`config.mk`:
```
export PLATFORM = asap7
export DESIGN_NAME = muldiv_seq
export DESIGN_NICKNAME = d
export VERILOG_FILES = /design/src/rtl/muldiv_seq_pkg.sv /design/src/rtl/muldiv_seq_md_iter.sv /design/src/rtl/muldiv_seq.sv
export SDC_FILE = /design/constraint.sdc
export NUM_CORES = 1
export LEC_CHECK = 0
export ABC_AREA = 1
export BUFFER_PORTS_ARGS = -buffer_cell BUFx3_ASAP7_75t_R
export CORE_MARGIN = 0.75
export CORE_UTILIZATION = 45
export CORNER = BC
export CTS_BUF_LIST = BUFx16f_ASAP7_75t_R
export DETAILED_ROUTE_END_ITERATION = 6
export PLACE_DENSITY = 0.6
export SLEW_MARGIN = 20
export SYNTH_ARGS = -nofsm -noshare
export SYNTH_HDL_FRONTEND = slang
export SYNTH_HIERARCHICAL = 1
export SYNTH_MINIMUM_KEEP_SIZE = 0
export SYNTH_SLANG_ARGS = --single-unit
```
`constraint.sdc`:
```
# times in ps, capacitances in fF
create_clock -name Clk -period 825 [get_ports Clk]
set_clock_uncertainty 15 [all_clocks]
set_input_delay 41.25 -clock Clk [delete_from_list [all_inputs] [get_ports Clk]]
set_output_delay 41.25 -clock Clk [all_outputs]
set_load 3 [all_outputs]
```
`src/rtl/muldiv_seq_pkg.sv`:
```
// Shared constants, state encoding and helpers for the multiply/divide sequencer.
package muldiv_seq_pkg;

  localparam int WIDTH = 32;
  localparam int CNT_W = 5;
  localparam int DW    = 2 * WIDTH;

  // Bit positions inside the decode control word used to derive Start/IsDiv/Unsigned.
  localparam int OP_MULT     = 0;
  localparam int OP_DIV      = 1;
  localparam int OP_UNSIGNED = 2;

  typedef enum logic [1:0] {
    MD_IDLE = 2'd0,
    MD_RUN  = 2'd1,
    MD_FIX  = 2'd2
  } md_state_e;

  // Two's-complement magnitude; 0x80000000 maps to itself, read as unsigned.
  function automatic logic [WIDTH-1:0] md_abs(input logic [WIDTH-1:0] v,
                                              input logic             is_signed);
    return (is_signed && v[WIDTH-1]) ? ((~v) + WIDTH'(1)) : v;
  endfunction

endpackage

```
`src/rtl/muldiv_seq_md_iter.sv`:
```
// Single radix-2 iteration of the shared multiply/divide datapath.
// Multiply: acc = {partial_hi, multiplier}; LSB of the multiplier is consumed first.
// Divide:   acc = {rem, quot}; restoring step with trial subtract.
module md_iter
  import muldiv_seq_pkg::*;
(
  input  logic             is_div_i,
  input  logic [DW-1:0]    acc_i,
  input  logic [WIDTH-1:0] opb_i,
  output logic [DW-1:0]    acc_o
);

  logic [WIDTH:0]   add_sum;
  logic [WIDTH:0]   rem_shift;
  logic [WIDTH+1:0] diff;

  // One shift-add (multiply) or shift-subtract (divide) step.
  always_comb begin
    add_sum   = {1'b0, acc_i[DW-1:WIDTH]} + (acc_i[0] ? {1'b0, opb_i} : '0);
    rem_shift = acc_i[DW-1:WIDTH-1];
    diff      = {1'b0, rem_shift} - {2'b00, opb_i};
    if (is_div_i) begin
      // The remainder stays below the divisor, so the restored value fits WIDTH bits.
      if (diff[WIDTH+1]) begin
        acc_o = {rem_shift[WIDTH-1:0], acc_i[WIDTH-2:0], 1'b0};
      end else begin
        acc_o = {diff[WIDTH-1:0], acc_i[WIDTH-2:0], 1'b1};
      end
    end else begin
      acc_o = {add_sum, acc_i[WIDTH-1:1]};
    end
  end

endmodule

```
`src/rtl/muldiv_seq.sv`:
```
// Iterative multiply/divide sequencer owning the HI/LO registers.
// Operands are latched as magnitudes on Start, 32 iterations run through md_iter,
// then one fixup cycle applies result signs and writes HI/LO.
module muldiv_seq
  import muldiv_seq_pkg::*;
(
  input  logic             Clk,
  input  logic             Reset,
  input  logic             Start,
  input  logic             IsDiv,
  input  logic             Unsigned,
  input  logic [WIDTH-1:0] Op1,
  input  logic [WIDTH-1:0] Op2,
  input  logic             WrHi,
  input  logic             WrLo,
  input  logic [WIDTH-1:0] WrData,
  output logic [WIDTH-1:0] Hi,
  output logic [WIDTH-1:0] Lo,
  output logic             Busy,
  output logic             Done
);

  md_state_e        state_q;
  logic [CNT_W-1:0] cnt_q;
  logic [DW-1:0]    acc_q;
  logic [DW-1:0]    acc_d;
  logic [WIDTH-1:0] opb_q;
  logic             is_div_q;
  logic             neg_q;      // product / quotient negate
  logic             neg_rem_q;  // remainder negate (follows dividend sign)
  logic [WIDTH-1:0] hi_q, lo_q;
  logic [WIDTH-1:0] hi_d, lo_d;
  logic             done_q;

  logic [WIDTH-1:0] mag1, mag2;
  logic             sgn1, sgn2;

  logic [DW-1:0]    prod_fix;
  logic [WIDTH-1:0] quot_fix, rem_fix;

  assign sgn1 = ~Unsigned & Op1[WIDTH-1];
  assign sgn2 = ~Unsigned & Op2[WIDTH-1];
  assign mag1 = md_abs(Op1, ~Unsigned);
  assign mag2 = md_abs(Op2, ~Unsigned);

  md_iter u_iter (
    .is_div_i (is_div_q),
    .acc_i    (acc_q),
    .opb_i    (opb_q),
    .acc_o    (acc_d)
  );

  // Sign fixup of the finished accumulator into HI/LO next values.
  always_comb begin
    prod_fix = neg_q ? ((~acc_q) + DW'(1)) : acc_q;
    quot_fix = neg_q ? ((~acc_q[WIDTH-1:0]) + WIDTH'(1)) : acc_q[WIDTH-1:0];
    rem_fix  = neg_rem_q ? ((~acc_q[DW-1:WIDTH]) + WIDTH'(1)) : acc_q[DW-1:WIDTH];
    if (is_div_q) begin
      hi_d = rem_fix;
      lo_d = quot_fix;
    end else begin
      hi_d = prod_fix[DW-1:WIDTH];
      lo_d = prod_fix[WIDTH-1:0];
    end
  end

  // Sequencer FSM: issue, iterate, fix up and write back; owns HI/LO and Done.
  always_ff @(posedge Clk) begin
    if (Reset) begin
      state_q   <= MD_IDLE;
      cnt_q     <= '0;
      acc_q     <= '0;
      opb_q     <= '0;
      is_div_q  <= 1'b0;
      neg_q     <= 1'b0;
      neg_rem_q <= 1'b0;
      hi_q      <= '0;
      lo_q      <= '0;
      done_q    <= 1'b0;
    end else begin
      done_q <= 1'b0;
      unique case (state_q)
        MD_IDLE: begin
          if (WrHi) hi_q <= WrData;
          if (WrLo) lo_q <= WrData;
          if (Start) begin
            is_div_q  <= IsDiv;
            neg_q     <= sgn1 ^ sgn2;
            neg_rem_q <= sgn1;
            // Divide keeps the divisor as the iteration operand; multiply keeps the multiplicand.
            opb_q     <= IsDiv ? mag2 : mag1;
            acc_q     <= {{WIDTH{1'b0}}, (IsDiv ? mag1 : mag2)};
            cnt_q     <= CNT_W'(WIDTH - 1);
            state_q   <= MD_RUN;
          end
        end
        MD_RUN: begin
          acc_q <= acc_d;
          if (cnt_q == '0) begin
            state_q <= MD_FIX;
          end else begin
            cnt_q <= cnt_q - CNT_W'(1);
          end
        end
        MD_FIX: begin
          hi_q    <= hi_d;
          lo_q    <= lo_d;
          done_q  <= 1'b1;
          state_q <= MD_IDLE;
        end
        default: state_q <= MD_IDLE;
      endcase
    end
  end

  assign Busy = (state_q != MD_IDLE);
  assign Hi   = hi_q;
  assign Lo   = lo_q;
  assign Done = done_q;

endmodule

```
Word level (Yosys, flattened, before mapping)
Index checks and enable logic that the tools add are counted.
{ "totals": {"regBits": 171, "wordCells": 72} }
{ "op_classes": {"addsub": 8, "n_eq_ne": 7, "mux": 25, "bitwise": 9, "n_reduce_logical": 13} }
{ "ops": {"columns": ["cell", "count"], "rows": [
  ["32-bit 2-to-1 mux", 11],
  ["64-bit 2-to-1 mux", 4],
  ["32-bit by 1-bit adder with 32-bit output (second input constant)", 4],
  ["32-bit NOT", 4],
  ["32-bit case mux with 2 select lines", 2],
  ["64-bit case mux with 2 select lines", 1],
  ["64-bit by 1-bit adder with 64-bit output (second input constant)", 1],
  ["64-bit NOT", 1],
  ["33-bit by 32-bit subtractor with 34-bit output", 1],
  ["32-bit by 33-bit adder with 33-bit output", 1],
  ["5-bit 2-to-1 mux", 2],
  ["2-bit != test (second input constant)", 5],
  ["5-bit case mux with 2 select lines", 1],
  ["2-bit AND reduction", 5],
  ["2-bit nonzero test", 3],
  ["5-bit logical NOT", 1],
  ["5-bit by 1-bit subtractor with 5-bit output (second input constant)", 1],
  ["2-bit 2-to-1 mux", 2],
  ["2-bit case mux with 2 select lines", 1],
  ["3-bit AND reduction", 1],
  ["1-bit AND", 2],
  ["2-bit by 1-bit == test with 1-bit output (second input constant)", 1],
  ["2-bit == test (second input constant)", 1],
  ["1-bit logical AND", 2],
  ["other kinds (4)", 4]
]} }

Longest topological paths before layout
Gate-level depths: netlist (run 1).
{ "depth": {"word_depth": 6, "ltp_mapped": 18} }

Modules after synthesis
Netlist (run 1), hierarchy kept.
{ "modules_own_cells": {"columns": ["module", "n_inst", "cells_each", "area_each_um2", "seq_area_each_um2"], "rows": [
  ["muldiv_seq", 1, 1856, 206.015, 49.864],
  ["md_iter", 1, 1219, 119.148, 0.000]
]} }

Least setup slack after synthesis (run 1)
No wires, ideal clock.
{ "synth_timing": {"path_kind": "reg-to-reg", "from": "register acc_q[0]", "to": "register acc_q[57]", "setup_time_ps": 15.4, "t_arrival_ps": 318.6, "t_required_ps": 794.6, "path_slack_ps": 476.0, "path_stages_with_launch": 17, "period_less_slack_ps": 349.0, "path_cell_list": "DFFHQNx1 INVx1 BUFx12f BUFx12f AND3x1 INVx1 FAx1 INVx1 NOR3x1 OAI21x1 OAI21x1 AOI21x1 NOR2x1 AOI21x1 AND2x2 OAI21x1 AO32x1"} }
{ "synth_between": {"elab_chain_len": 4} }
{ "synth_lines": {"columns": ["item", "line_no", "text"], "rows": [
  ["start: declaration", "muldiv_seq.sv:25", "logic [DW-1:0] acc_q;"],
  ["start signal: assignment", "muldiv_seq.sv:92", "acc_q <= {{WIDTH{1'b0}}, (IsDiv ? mag1 : mag2)};"],
  ["32-bit 2-to-1 mux", "muldiv_seq_md_iter.sv:19", "add_sum = {1'b0, acc_i[DW-1:WIDTH]} + (acc_i[0] ? {1'b0, opb_i} : '0);"],
  ["32-bit by 33-bit adder with 33-bit output", "muldiv_seq_md_iter.sv:19", null],
  ["64-bit 2-to-1 mux", "muldiv_seq_md_iter.sv:22", "if (is_div_i) begin"],
  ["via acc_d[57]", "muldiv_seq.sv:26", "logic [DW-1:0] acc_d;"],
  ["64-bit case mux with 2 select lines", "muldiv_seq.sv:82", "unique case (state_q)"]
]} }
The timed path passes the listed nets, and every way through them passes these cells.
A chain may end at the register's enable or synchronous reset.

Worst setup path after layout (run 1)
{ "layout_timing": {"from": "register is_div_q", "to": "register acc_q[59]"} }
{ "layout_between": {"elab_chain_len": 2} }
{ "layout_lines": {"columns": ["item", "line_no", "text"], "rows": [
  ["start: declaration", "muldiv_seq.sv:28", "logic is_div_q;"],
  ["start signal: assignment", "muldiv_seq.sv:87", "is_div_q <= IsDiv;"],
  ["64-bit 2-to-1 mux", "muldiv_seq_md_iter.sv:22", null],
  ["via acc_d[59]", "muldiv_seq.sv:26", null],
  ["64-bit case mux with 2 select lines", "muldiv_seq.sv:82", null]
]} }
The timed path passes the listed nets, and every way through them passes these cells.

==> run summary, run 1 <==
Status - finished clean
Mapped Area - 325 sq um
Layout Utilization - 47.8%
Drt total wl - 8950 um
Std-Cell Rows - 99
Full die area - 805 sq um
CP Max Fanout - 54
M4 Use GR - 2.77%
Share of cells above drive strength 1 - 22.8%
Initial cell density of the core - 45.3%
Post-detailed-placement cell area - 334 sq um
Cell Pwr Density - 4220 nW/um^2
# DRC - 0
Pre-antenna DRT Iters - 4
DRT iter0 DRCs - 389
Via count - 25700
Final worst slack - 371 ps
GRT M2 Usage - 32.1%
Setup TNS - 0 ps
CTS tree - done
Synth Net Count - 3180
Kind of end point of the critical path - flop
Post-CTS resize count - 0
Number of synthesis warnings - 33
Placed cell count - 3346
Commonest cells in the netlist - 464 x INVx1, 396 x NAND2x1, 324 x NOR2x1
CTS root buffer - BUFx16f
Largest net degree at the start of global routing - 102
Port Buffer Count - 168
Setup WS pre-CTS - 364 ps
Via-to-Cell Ratio - 7.59
IO Count - 169
RSZ-0062 raised after global routing - false
Yosys reg bits - 171
Clk Latency, worst-skew pair - 53 ps
Family with the most delay on the worst path - buffers and inverters
Max Fclk - 2.20 GHz
Async set-reset flop share out of synthesis - 0%
Sequential-to-total area share from yosys stat - 15.3%
Most crowded layer after global routing - M2
Hold Fails Final Rpt - 0
Number of CTS-inserted buffers - 17
Die X - 28.4 um
Mapped Cells - 3075
Total Nets Final - 3234
Max-slew violations - 0
Final Cycle Share - 55.0%
Setup CP Type - flop to flop
Leak pwr - 232 nW
CORE AREA - 717 sq um
Clock buffer depth - 2
Routability cong. - 0.581
Share of the synthesized area in the top cell type - 15.3%
Antenna-violating nets left - 0
Die Y - 28.4 um
CP Cell Sequence - INVx2 > INVx2 > BUFx6f > AOI21x1 > OAI21x1 > NAND2x1 > AO32x1
# H-tree levels - 4
Area grow syn2layout - 5.48%
Unique masters post-synth - 46
Vias in the first global route - 23000
Hold/Removal Path Class - input port to flop
Max-cap violations - 0
Ys flop type - DFFHQNx1
Most frequent cell on the critical path - INVx2
Design Power - 1.45 mW
Setup bufs post-CTS - 0
Leading area contributor after synthesis - DFFHQNx1
Critical path buffers and inverters - 3
Finished Layout Cells - 3390
WHS - 7.18 ps
CTS sink cnt - 171
Fin area - 343 sq um
Required @ worst endpoint - 848 ps
Actual slew at the worst max-slew pin - 248 ps
Top area cells in the synthesized netlist - DFFHQNx1 15%, NAND2x1 11%, AOI21x1 10%, OAI21x1 9.8%, NOR2x1 8.7%
Slew HR - 22.5%
Clock Pin Slew Worst Setup and Hold Paths - 11 ps
Syn_area_per_cell - 0.106 sq um
DP HPWL - 7380 um
Largest stage delay on the critical path - 90 ps
Critical path launch point type - flop
Setup violators final - 0
Min Tclk post-route - 454 ps
Worst path slowest cell - DFFHQNx1
Most frequent cell after synthesis - INVx1
Avg WL per Cell - 2.64 um
Max VDD drop - 0.00263 V
GR Util M3 - 27.7%
First-pass GRT wire length - 13200 um
Diodes inserted - 0
Crit path DAT - 477 ps
Gr ovfl total - 0
Tot GR Track Use - 13.3%
path summary, 6_finish.rpt:
path | slack [ps] | cells after the start | from | end
setup / recovery | 371 | 7 | is_div_q | acc_q[59]
hold / removal | 7 | 3 | Op1[0] | opb_q[0]
setup reg to reg | 371 | 7 | is_div_q | acc_q[59]
hold reg to reg | 25 | 1 | cnt_q[4] | state_q[1]
registers in the layout (all words and copies together), names as in the netlist:
signal	flops
neg_rem_q	1
opb_q	32
Done	1
state_q	2
Lo	32
acc_q	64
Hi	32
cnt_q	5
neg_q	1
is_div_q	1
report_power, final:
group / leakage, nW / internal [mW] / switching [mW]
Combinational: 197 / 0.274 / 0.410
Clock: 7.19 / 0.221 / 0.159
Sequential: 27.8 / 0.354 / 0.0294
Total: 232 / 0.849 / 0.599
logic make-up (layout without fill, tap and decap cells):
family	after synthesis	in the layout	share of synthesized area [%]
flip-flops	171	171	15.3
buffers and inverters	636	703	10.8
AND/OR/NAND/NOR	1099	1099	31.9
adder cells (fa/ha/maj)	6	6	0.287
XOR/XNOR	159	159	7.86
AO/OA/AOI/OAI	1004	1004	33.9
worst register-to-register path: cells and delay by family (launching register included):
kind	cells	stage delay (ps)
buf+inv	3	209
compound gates	3	115
flops	1	90
simple gates	1	13
metal layers:
layer,routed length (um),vias to the layer above
M1,-,10000
M2,3630,14300
M3,4470,1293
M4,723,116
M5,117,0
M6,0,0
M7,0,-
layout make-up:
cell class                 instances  area [sq um]
fill                            3885           374
multi-input combinational       2268           240
sequential                       171          49.9
inverter                         482          21.4
timing repair buffer             189          16.5
tap                              248          7.23
clock buffer                      19          6.09
clock inverter                    13          1.69
layout by cell type, fill, tap and decap left out, types with 11 or more instances in the layout:
cell type / instances
INVx1: 462
BUFx3: 175
AND4x1: 26
NAND2x1: 396
INVx2: 21
AO32x1: 38
OAI22x1: 11
OR2x2: 18
NAND2x2: 28
XOR2x2: 119
AOI21x1: 292
NAND3x1: 35
NOR3x1: 13
XNOR2x2: 36
DFFHQNx1: 171
AOI22x1: 15
AO21x1: 265
BUFx2: 12
AND3x1: 48
AO22x1: 19
AND2x2: 160
OA21x2: 73
OR4x1: 19
NOR2x2: 23
NOR2x1: 324
BUFx16f: 19
OAI21x1: 272
what timing repair did:
action / in CTS / in global routing
setup endpoints to repair: 0 / 0
hold buffers: 12 / 0
endpoints found under the hold margin: 10 / 0
Note: power is estimated with default switching activity, not from simulation.
==> inputs of run 2 (changes only) <==
PLACE_DENSITY = 0.63   (was 0.6)
clock period = 360 ps   (was 825 ps; I/O delays follow)
==> run summary, run 2 (synthesis gave the netlist of run 1 again) <==
Status - finished clean
Tot GR Track Use - 14.1%
Leak pwr - 249 nW
Crit path DAT - 382 ps
First-pass GRT wire length - 14000 um
CP Max Fanout - 6
Clock Pin Slew Worst Setup and Hold Paths - 12 ps
Via count - 27500
Kind of end point of the critical path - flop
Routability cong. - 0.639
Setup TNS - 0 ps
RSZ-0062 raised after global routing - false
Max-slew violations - 0
Std-Cell Rows - 99
Family with the most delay on the worst path - simple AND/OR/NAND/NOR gates
Max Fclk - 2.86 GHz
Share of cells above drive strength 1 - 28.5%
WHS - 2.39 ps
Final Cycle Share - 97.2%
Max VDD drop - 0.00989 V
Die X - 28.4 um
CTS root buffer - BUFx16f
Largest stage delay on the critical path - 46 ps
CORE AREA - 717 sq um
Cell Pwr Density - 9400 nW/um^2
Biggest register - acc_q
Port Buffer Count - 168
Worst path slowest cell - DFFHQNx1
Clock buffer depth - 2
Antenna-violating nets left - 0
Required @ worst endpoint - 392 ps
DP HPWL - 7800 um
Avg WL per Cell - 2.61 um
Max reg flops - 64
Area grow syn2layout - 11.8%
Initial cell density of the core - 45.3%
Pre-antenna DRT Iters - 6
Number of CTS-inserted buffers - 17
Total Nets Final - 3481
Largest net degree at the start of global routing - 66
IO Count - 169
CTS sink cnt - 171
DRT iter0 DRCs - 465
Die Y - 28.4 um
Gr ovfl total - 0
Critical path buffers and inverters - 5
Most frequent cells in the layout - 460 x INVx1, 396 x NAND2x1, 324 x NOR2x1
Setup CP Type - flop to flop
Setup violators final - 0
Drt total wl - 9500 um
CP Cell Sequence - INVx1 > XNOR2x2 > NAND2x2 > NOR2x2 > AND2x4 > INVx2 > NOR2x1 > INVx1 > OAI21x1 > AO21x1 > AND3x1 > AO21x1 > AO221x1 > BUFx2 > AND2x2 > BUFx2
# DRC - 0
Via-to-Cell Ratio - 7.57
CTS tree - done
Clk Latency, worst-skew pair - 61 ps
Actual slew at the worst max-slew pin - 199 ps
Commonest non-fill, non-tap cell in the layout - INVx1
Hold/Removal Path Class - input port to flop
Full die area - 805 sq um
Critical path launch point type - flop
Max-cap violations - 0
Vias in the first global route - 24700
Slew HR - 38.0%
Diodes inserted - 0
Hold Fails Final Rpt - 0
Min Tclk post-route - 350 ps
Setup bufs post-CTS - 0
# H-tree levels - 4
-- run 2: cell types whose count changed in the layout (fill, tap and decap cells not counted), moves of 2 or more --
cell          previous run  this run
BUFx2                   12       185
BUFx3                  175       241
BUFx6f                   2        10
CKINVDCx6p67             1         3
INVx1                  462       460
INVx6                    3         1
-- run 2: tightest hold or removal path, cell delays in order --
cell     delay, ps
BUFx2           11
BUFx3           11
BUFx2           13
INVx1            5
AO21x1          18
AOI21x1          9
-- run 2: routing by layer --
metal,global-route usage (%),up-vias,routed length [um]
M1,-,10500,-
M2,33.2,15100,3640
M3,29.6,1716,4770
M4,3.38,136,920
M5,2.08,0,169
M6,0,0,0
M7,0,-,0
-- run 2: final timing paths --
path         slack (ps)       end       start  depth (start not counted)
max                  10  acc_q[0]   acc_q[52]                         16
min                   2    Hi[22]  WrData[22]                          6
max reg2reg          10  acc_q[0]   acc_q[52]                         16
min reg2reg          25    Hi[14]   acc_q[46]                          3
-- run 2: power breakdown --
part | leakage [nW] | total, mW | internal, mW | switching [mW]
Sequential | 27.8 | 0.871 | 0.810 | 0.0607
Clock | 7.43 | 0.905 | 0.535 | 0.370
Combinational | 213 | 1.64 | 0.666 | 0.972
Total | 249 | 3.41 | 2.01 | 1.40
-- run 2: final cells by class --
| cell class | count | area (sq um) |
|---|---|---|
| fillers | 3844 | 354 |
| multi-input cells | 2268 | 240 |
| flip-flops and latches | 171 | 49.9 |
| repair buffers | 436 | 36.0 |
| inverters | 482 | 21.4 |
| well taps | 248 | 7.23 |
| clock buffers | 20 | 6.42 |
| clock inverters | 11 | 2.20 |
-- run 2: metrics by stage --
stage               total power [mW]  cells  cell area, sq um  util, %  setup slack, ps
floorplan                       2.22   3075               325        -             11.0
global placement                2.45   3420               341     47.6             34.0
detailed placement              2.46   3420               341     47.6             31.9
CTS                             3.40   3628               363     50.6             19.4
global route                    3.50   3636               363     50.7            0.503
finish                          3.41   3636               363     50.7             10.1
-- run 2: timing repair --
action / 4_1_cts / 5_1_grt
hold endpoints to repair: 126 / 10
resized for setup: 0 / 1
endpoints found under the setup margin: 0 / 1
hold buffers: 177 / 8
==> inputs of run 3 (changes only) <==
CORE_UTILIZATION = 57   (was 45)
PLACE_DENSITY = 0.77   (was 0.63)
==> run summary, run 3 (synthesis gave the netlist of run 1 again) <==
Seq pwr share - 25.3%
Drt total wl - 9050 um
Hold/Removal Path Class - input port to flop
Routability cong. - 0.667
Hold Fails Final Rpt - 0
Worst reg2reg path depth - 14
Required @ worst endpoint - 382 ps
Via-to-Cell Ratio - 7.91
Final Cycle Share - 92.5%
Layout Utilization - 63.4%
Std-Cell Rows - 88
Setup CP Type - flop to flop
Switching portion of total power - 41.0%
Worst reg2reg endpoint - acc_q[51]
Worst Hold Endpoint - acc_q[28]
Kind of end point of the critical path - flop
DP HPWL - 7330 um
Final-layout fill cell count - 2949
Cell Pwr Density - 9570 nW/um^2
First-pass GRT wire length - 13400 um
Design Power - 3.44 mW
Die Y - 25.4 um
# H-tree levels - 4
Max-cap violations - 0
Worst hold start - Op1[28]
# DRC - 0
CTS sink cnt - 171
Setup violators final - 0
Commonest non-fill, non-tap cell in the layout - INVx1
Worst r2r src - acc_q[32]
Vias in the first global route - 24700
Die X - 25.4 um
Largest net degree at the start of global routing - 102
Total Nets Final - 3458
Max Fclk - 3.00 GHz
Final worst slack - 26.8 ps
Max-slew violations - 0
Post-detailed-placement cell area - 338 sq um
DR WL M4 - 1130 um
Gr ovfl total - 0
M3 wire len - 4550 um
Number of CTS-inserted buffers - 17
DRT iter0 DRCs - 426
CTS tree - done
Logic gate share of total power - 47.4%
Finished Layout Cells - 3542
Fin area - 360 sq um
Max reg flops - 64
Via count - 28000
Placed cell count - 3339
M2 WL - 3120 um
Clock Pin Slew Worst Setup and Hold Paths - 11 ps
Tot GR Track Use - 16.8%
Min Tclk post-route - 333 ps
RSZ-0062 raised after global routing - false
Full die area - 644 sq um
Leak pwr - 247 nW
WHS - 4.36 ps
CTS root buffer - BUFx16f
Actual slew at the worst max-slew pin - 173 ps
Pre-antenna DRT Iters - 4
Critical path launch point type - flop
Area grow syn2layout - 10.6%
Clock network power share - 27.2%
Port Buffer Count - 168
Net Switching - 1.41 mW
Cell-internal power - 2.03 mW
Slew HR - 45.9%
Avg WL per Cell - 2.56 um
Setup WS pre-CTS - 34.1 ps
Most frequent cells in the layout - 461 x INVx1, 396 x NAND2x1, 324 x NOR2x1
Clk Latency, worst-skew pair - 51 ps
Biggest register - acc_q
CP Max Fanout - 6
IO Count - 169
Setup slack, reg-to-reg - 27 ps
Max VDD drop - 0.00638 V
Share of cells above drive strength 1 - 28.0%
Hold path cells - 5
Setup TNS - 0 ps
Status - finished clean
CORE AREA - 567 sq um
Crit path DAT - 355 ps
Antenna-violating nets left - 0
Initial cell density of the core - 57.3%
Clock buffer depth - 2
Diodes inserted - 0
==> run 3: changes by cell type in the layout (fill, tap and decap cells not counted), moves of 2 or more <==
cell	previous run	this run
INVx2	22	20
BUFx2	185	171
INVx8	0	2
BUFx3	241	236
BUFx6f	10	6
INVx5	2	0
==> run 3: critical path, stage by stage (launching register included) <==
cell and delay [ps]:
DFFHQNx1 39, INVx1 25, AND3x1 32, INVx1 13
FAx1 27, INVx1 20, NOR3x1 18, OAI21x1 18
OAI21x1 23, AOI21x1 19, OAI21x1 15, OR2x2 17
NAND2x1 7, NAND2x1 9, AO32x1 18
==> run 3: layout make-up <==
class	count	area (sq um)	area share, %
multi-input cells	2268	240	66.8
flip-flops and latches	171	49.9	13.9
repair buffers	413	34.0	9.45
inverters	482	21.4	5.96
clock buffers	21	6.74	1.87
well taps	176	5.13	1.43
clock inverters	11	2.26	0.628
==> run 3: power groups by stage <==
stage          combinational, mW  clock (mW)  sequential [mW]
5_1_grt                     1.68       0.962            0.873
3_3_place_gp                1.54           0            0.889
3_5_place_dp                1.56           0            0.890
4_1_cts                     1.61       0.936            0.870
6_report                    1.63       0.938            0.871
2_1_floorplan               1.35           0            0.869
==> run 3: worst max-delay path by stage <==
| stage | start | endpoint | slack [ps] |
|---|---|---|---|
| global route | acc_q[0] | acc_q[61] | 19 |
| detailed placement | acc_q[0] | acc_q[63] | 34 |
| floorplan | acc_q[0] | acc_q[57] | 11 |
| CTS | acc_q[32] | acc_q[51] | 34 |
| finish | acc_q[32] | acc_q[51] | 27 |
| global placement | acc_q[0] | acc_q[57] | 37 |
==> run 3: routing by layer <==
metal | vias up | GRT usage (%) | part of all wire, %
M7 | - | 0 | 0
M6 | 0 | 0 | 0
M1 | 10500 | - | -
M5 | 0 | 3.21 | 2.7
M4 | 211 | 4.22 | 13
M3 | 2312 | 35.4 | 50
M2 | 15000 | 38.1 | 35
==> run 3: what timing repair did <==
| action | 4_1_cts | 5_1_grt |
|---|---|---|
| setup buffers | 0 | 0 |
| hold buffers | 171 | 0 |
| gates resized for setup | 0 | 0 |
| hold endpoints to repair | 122 | 0 |
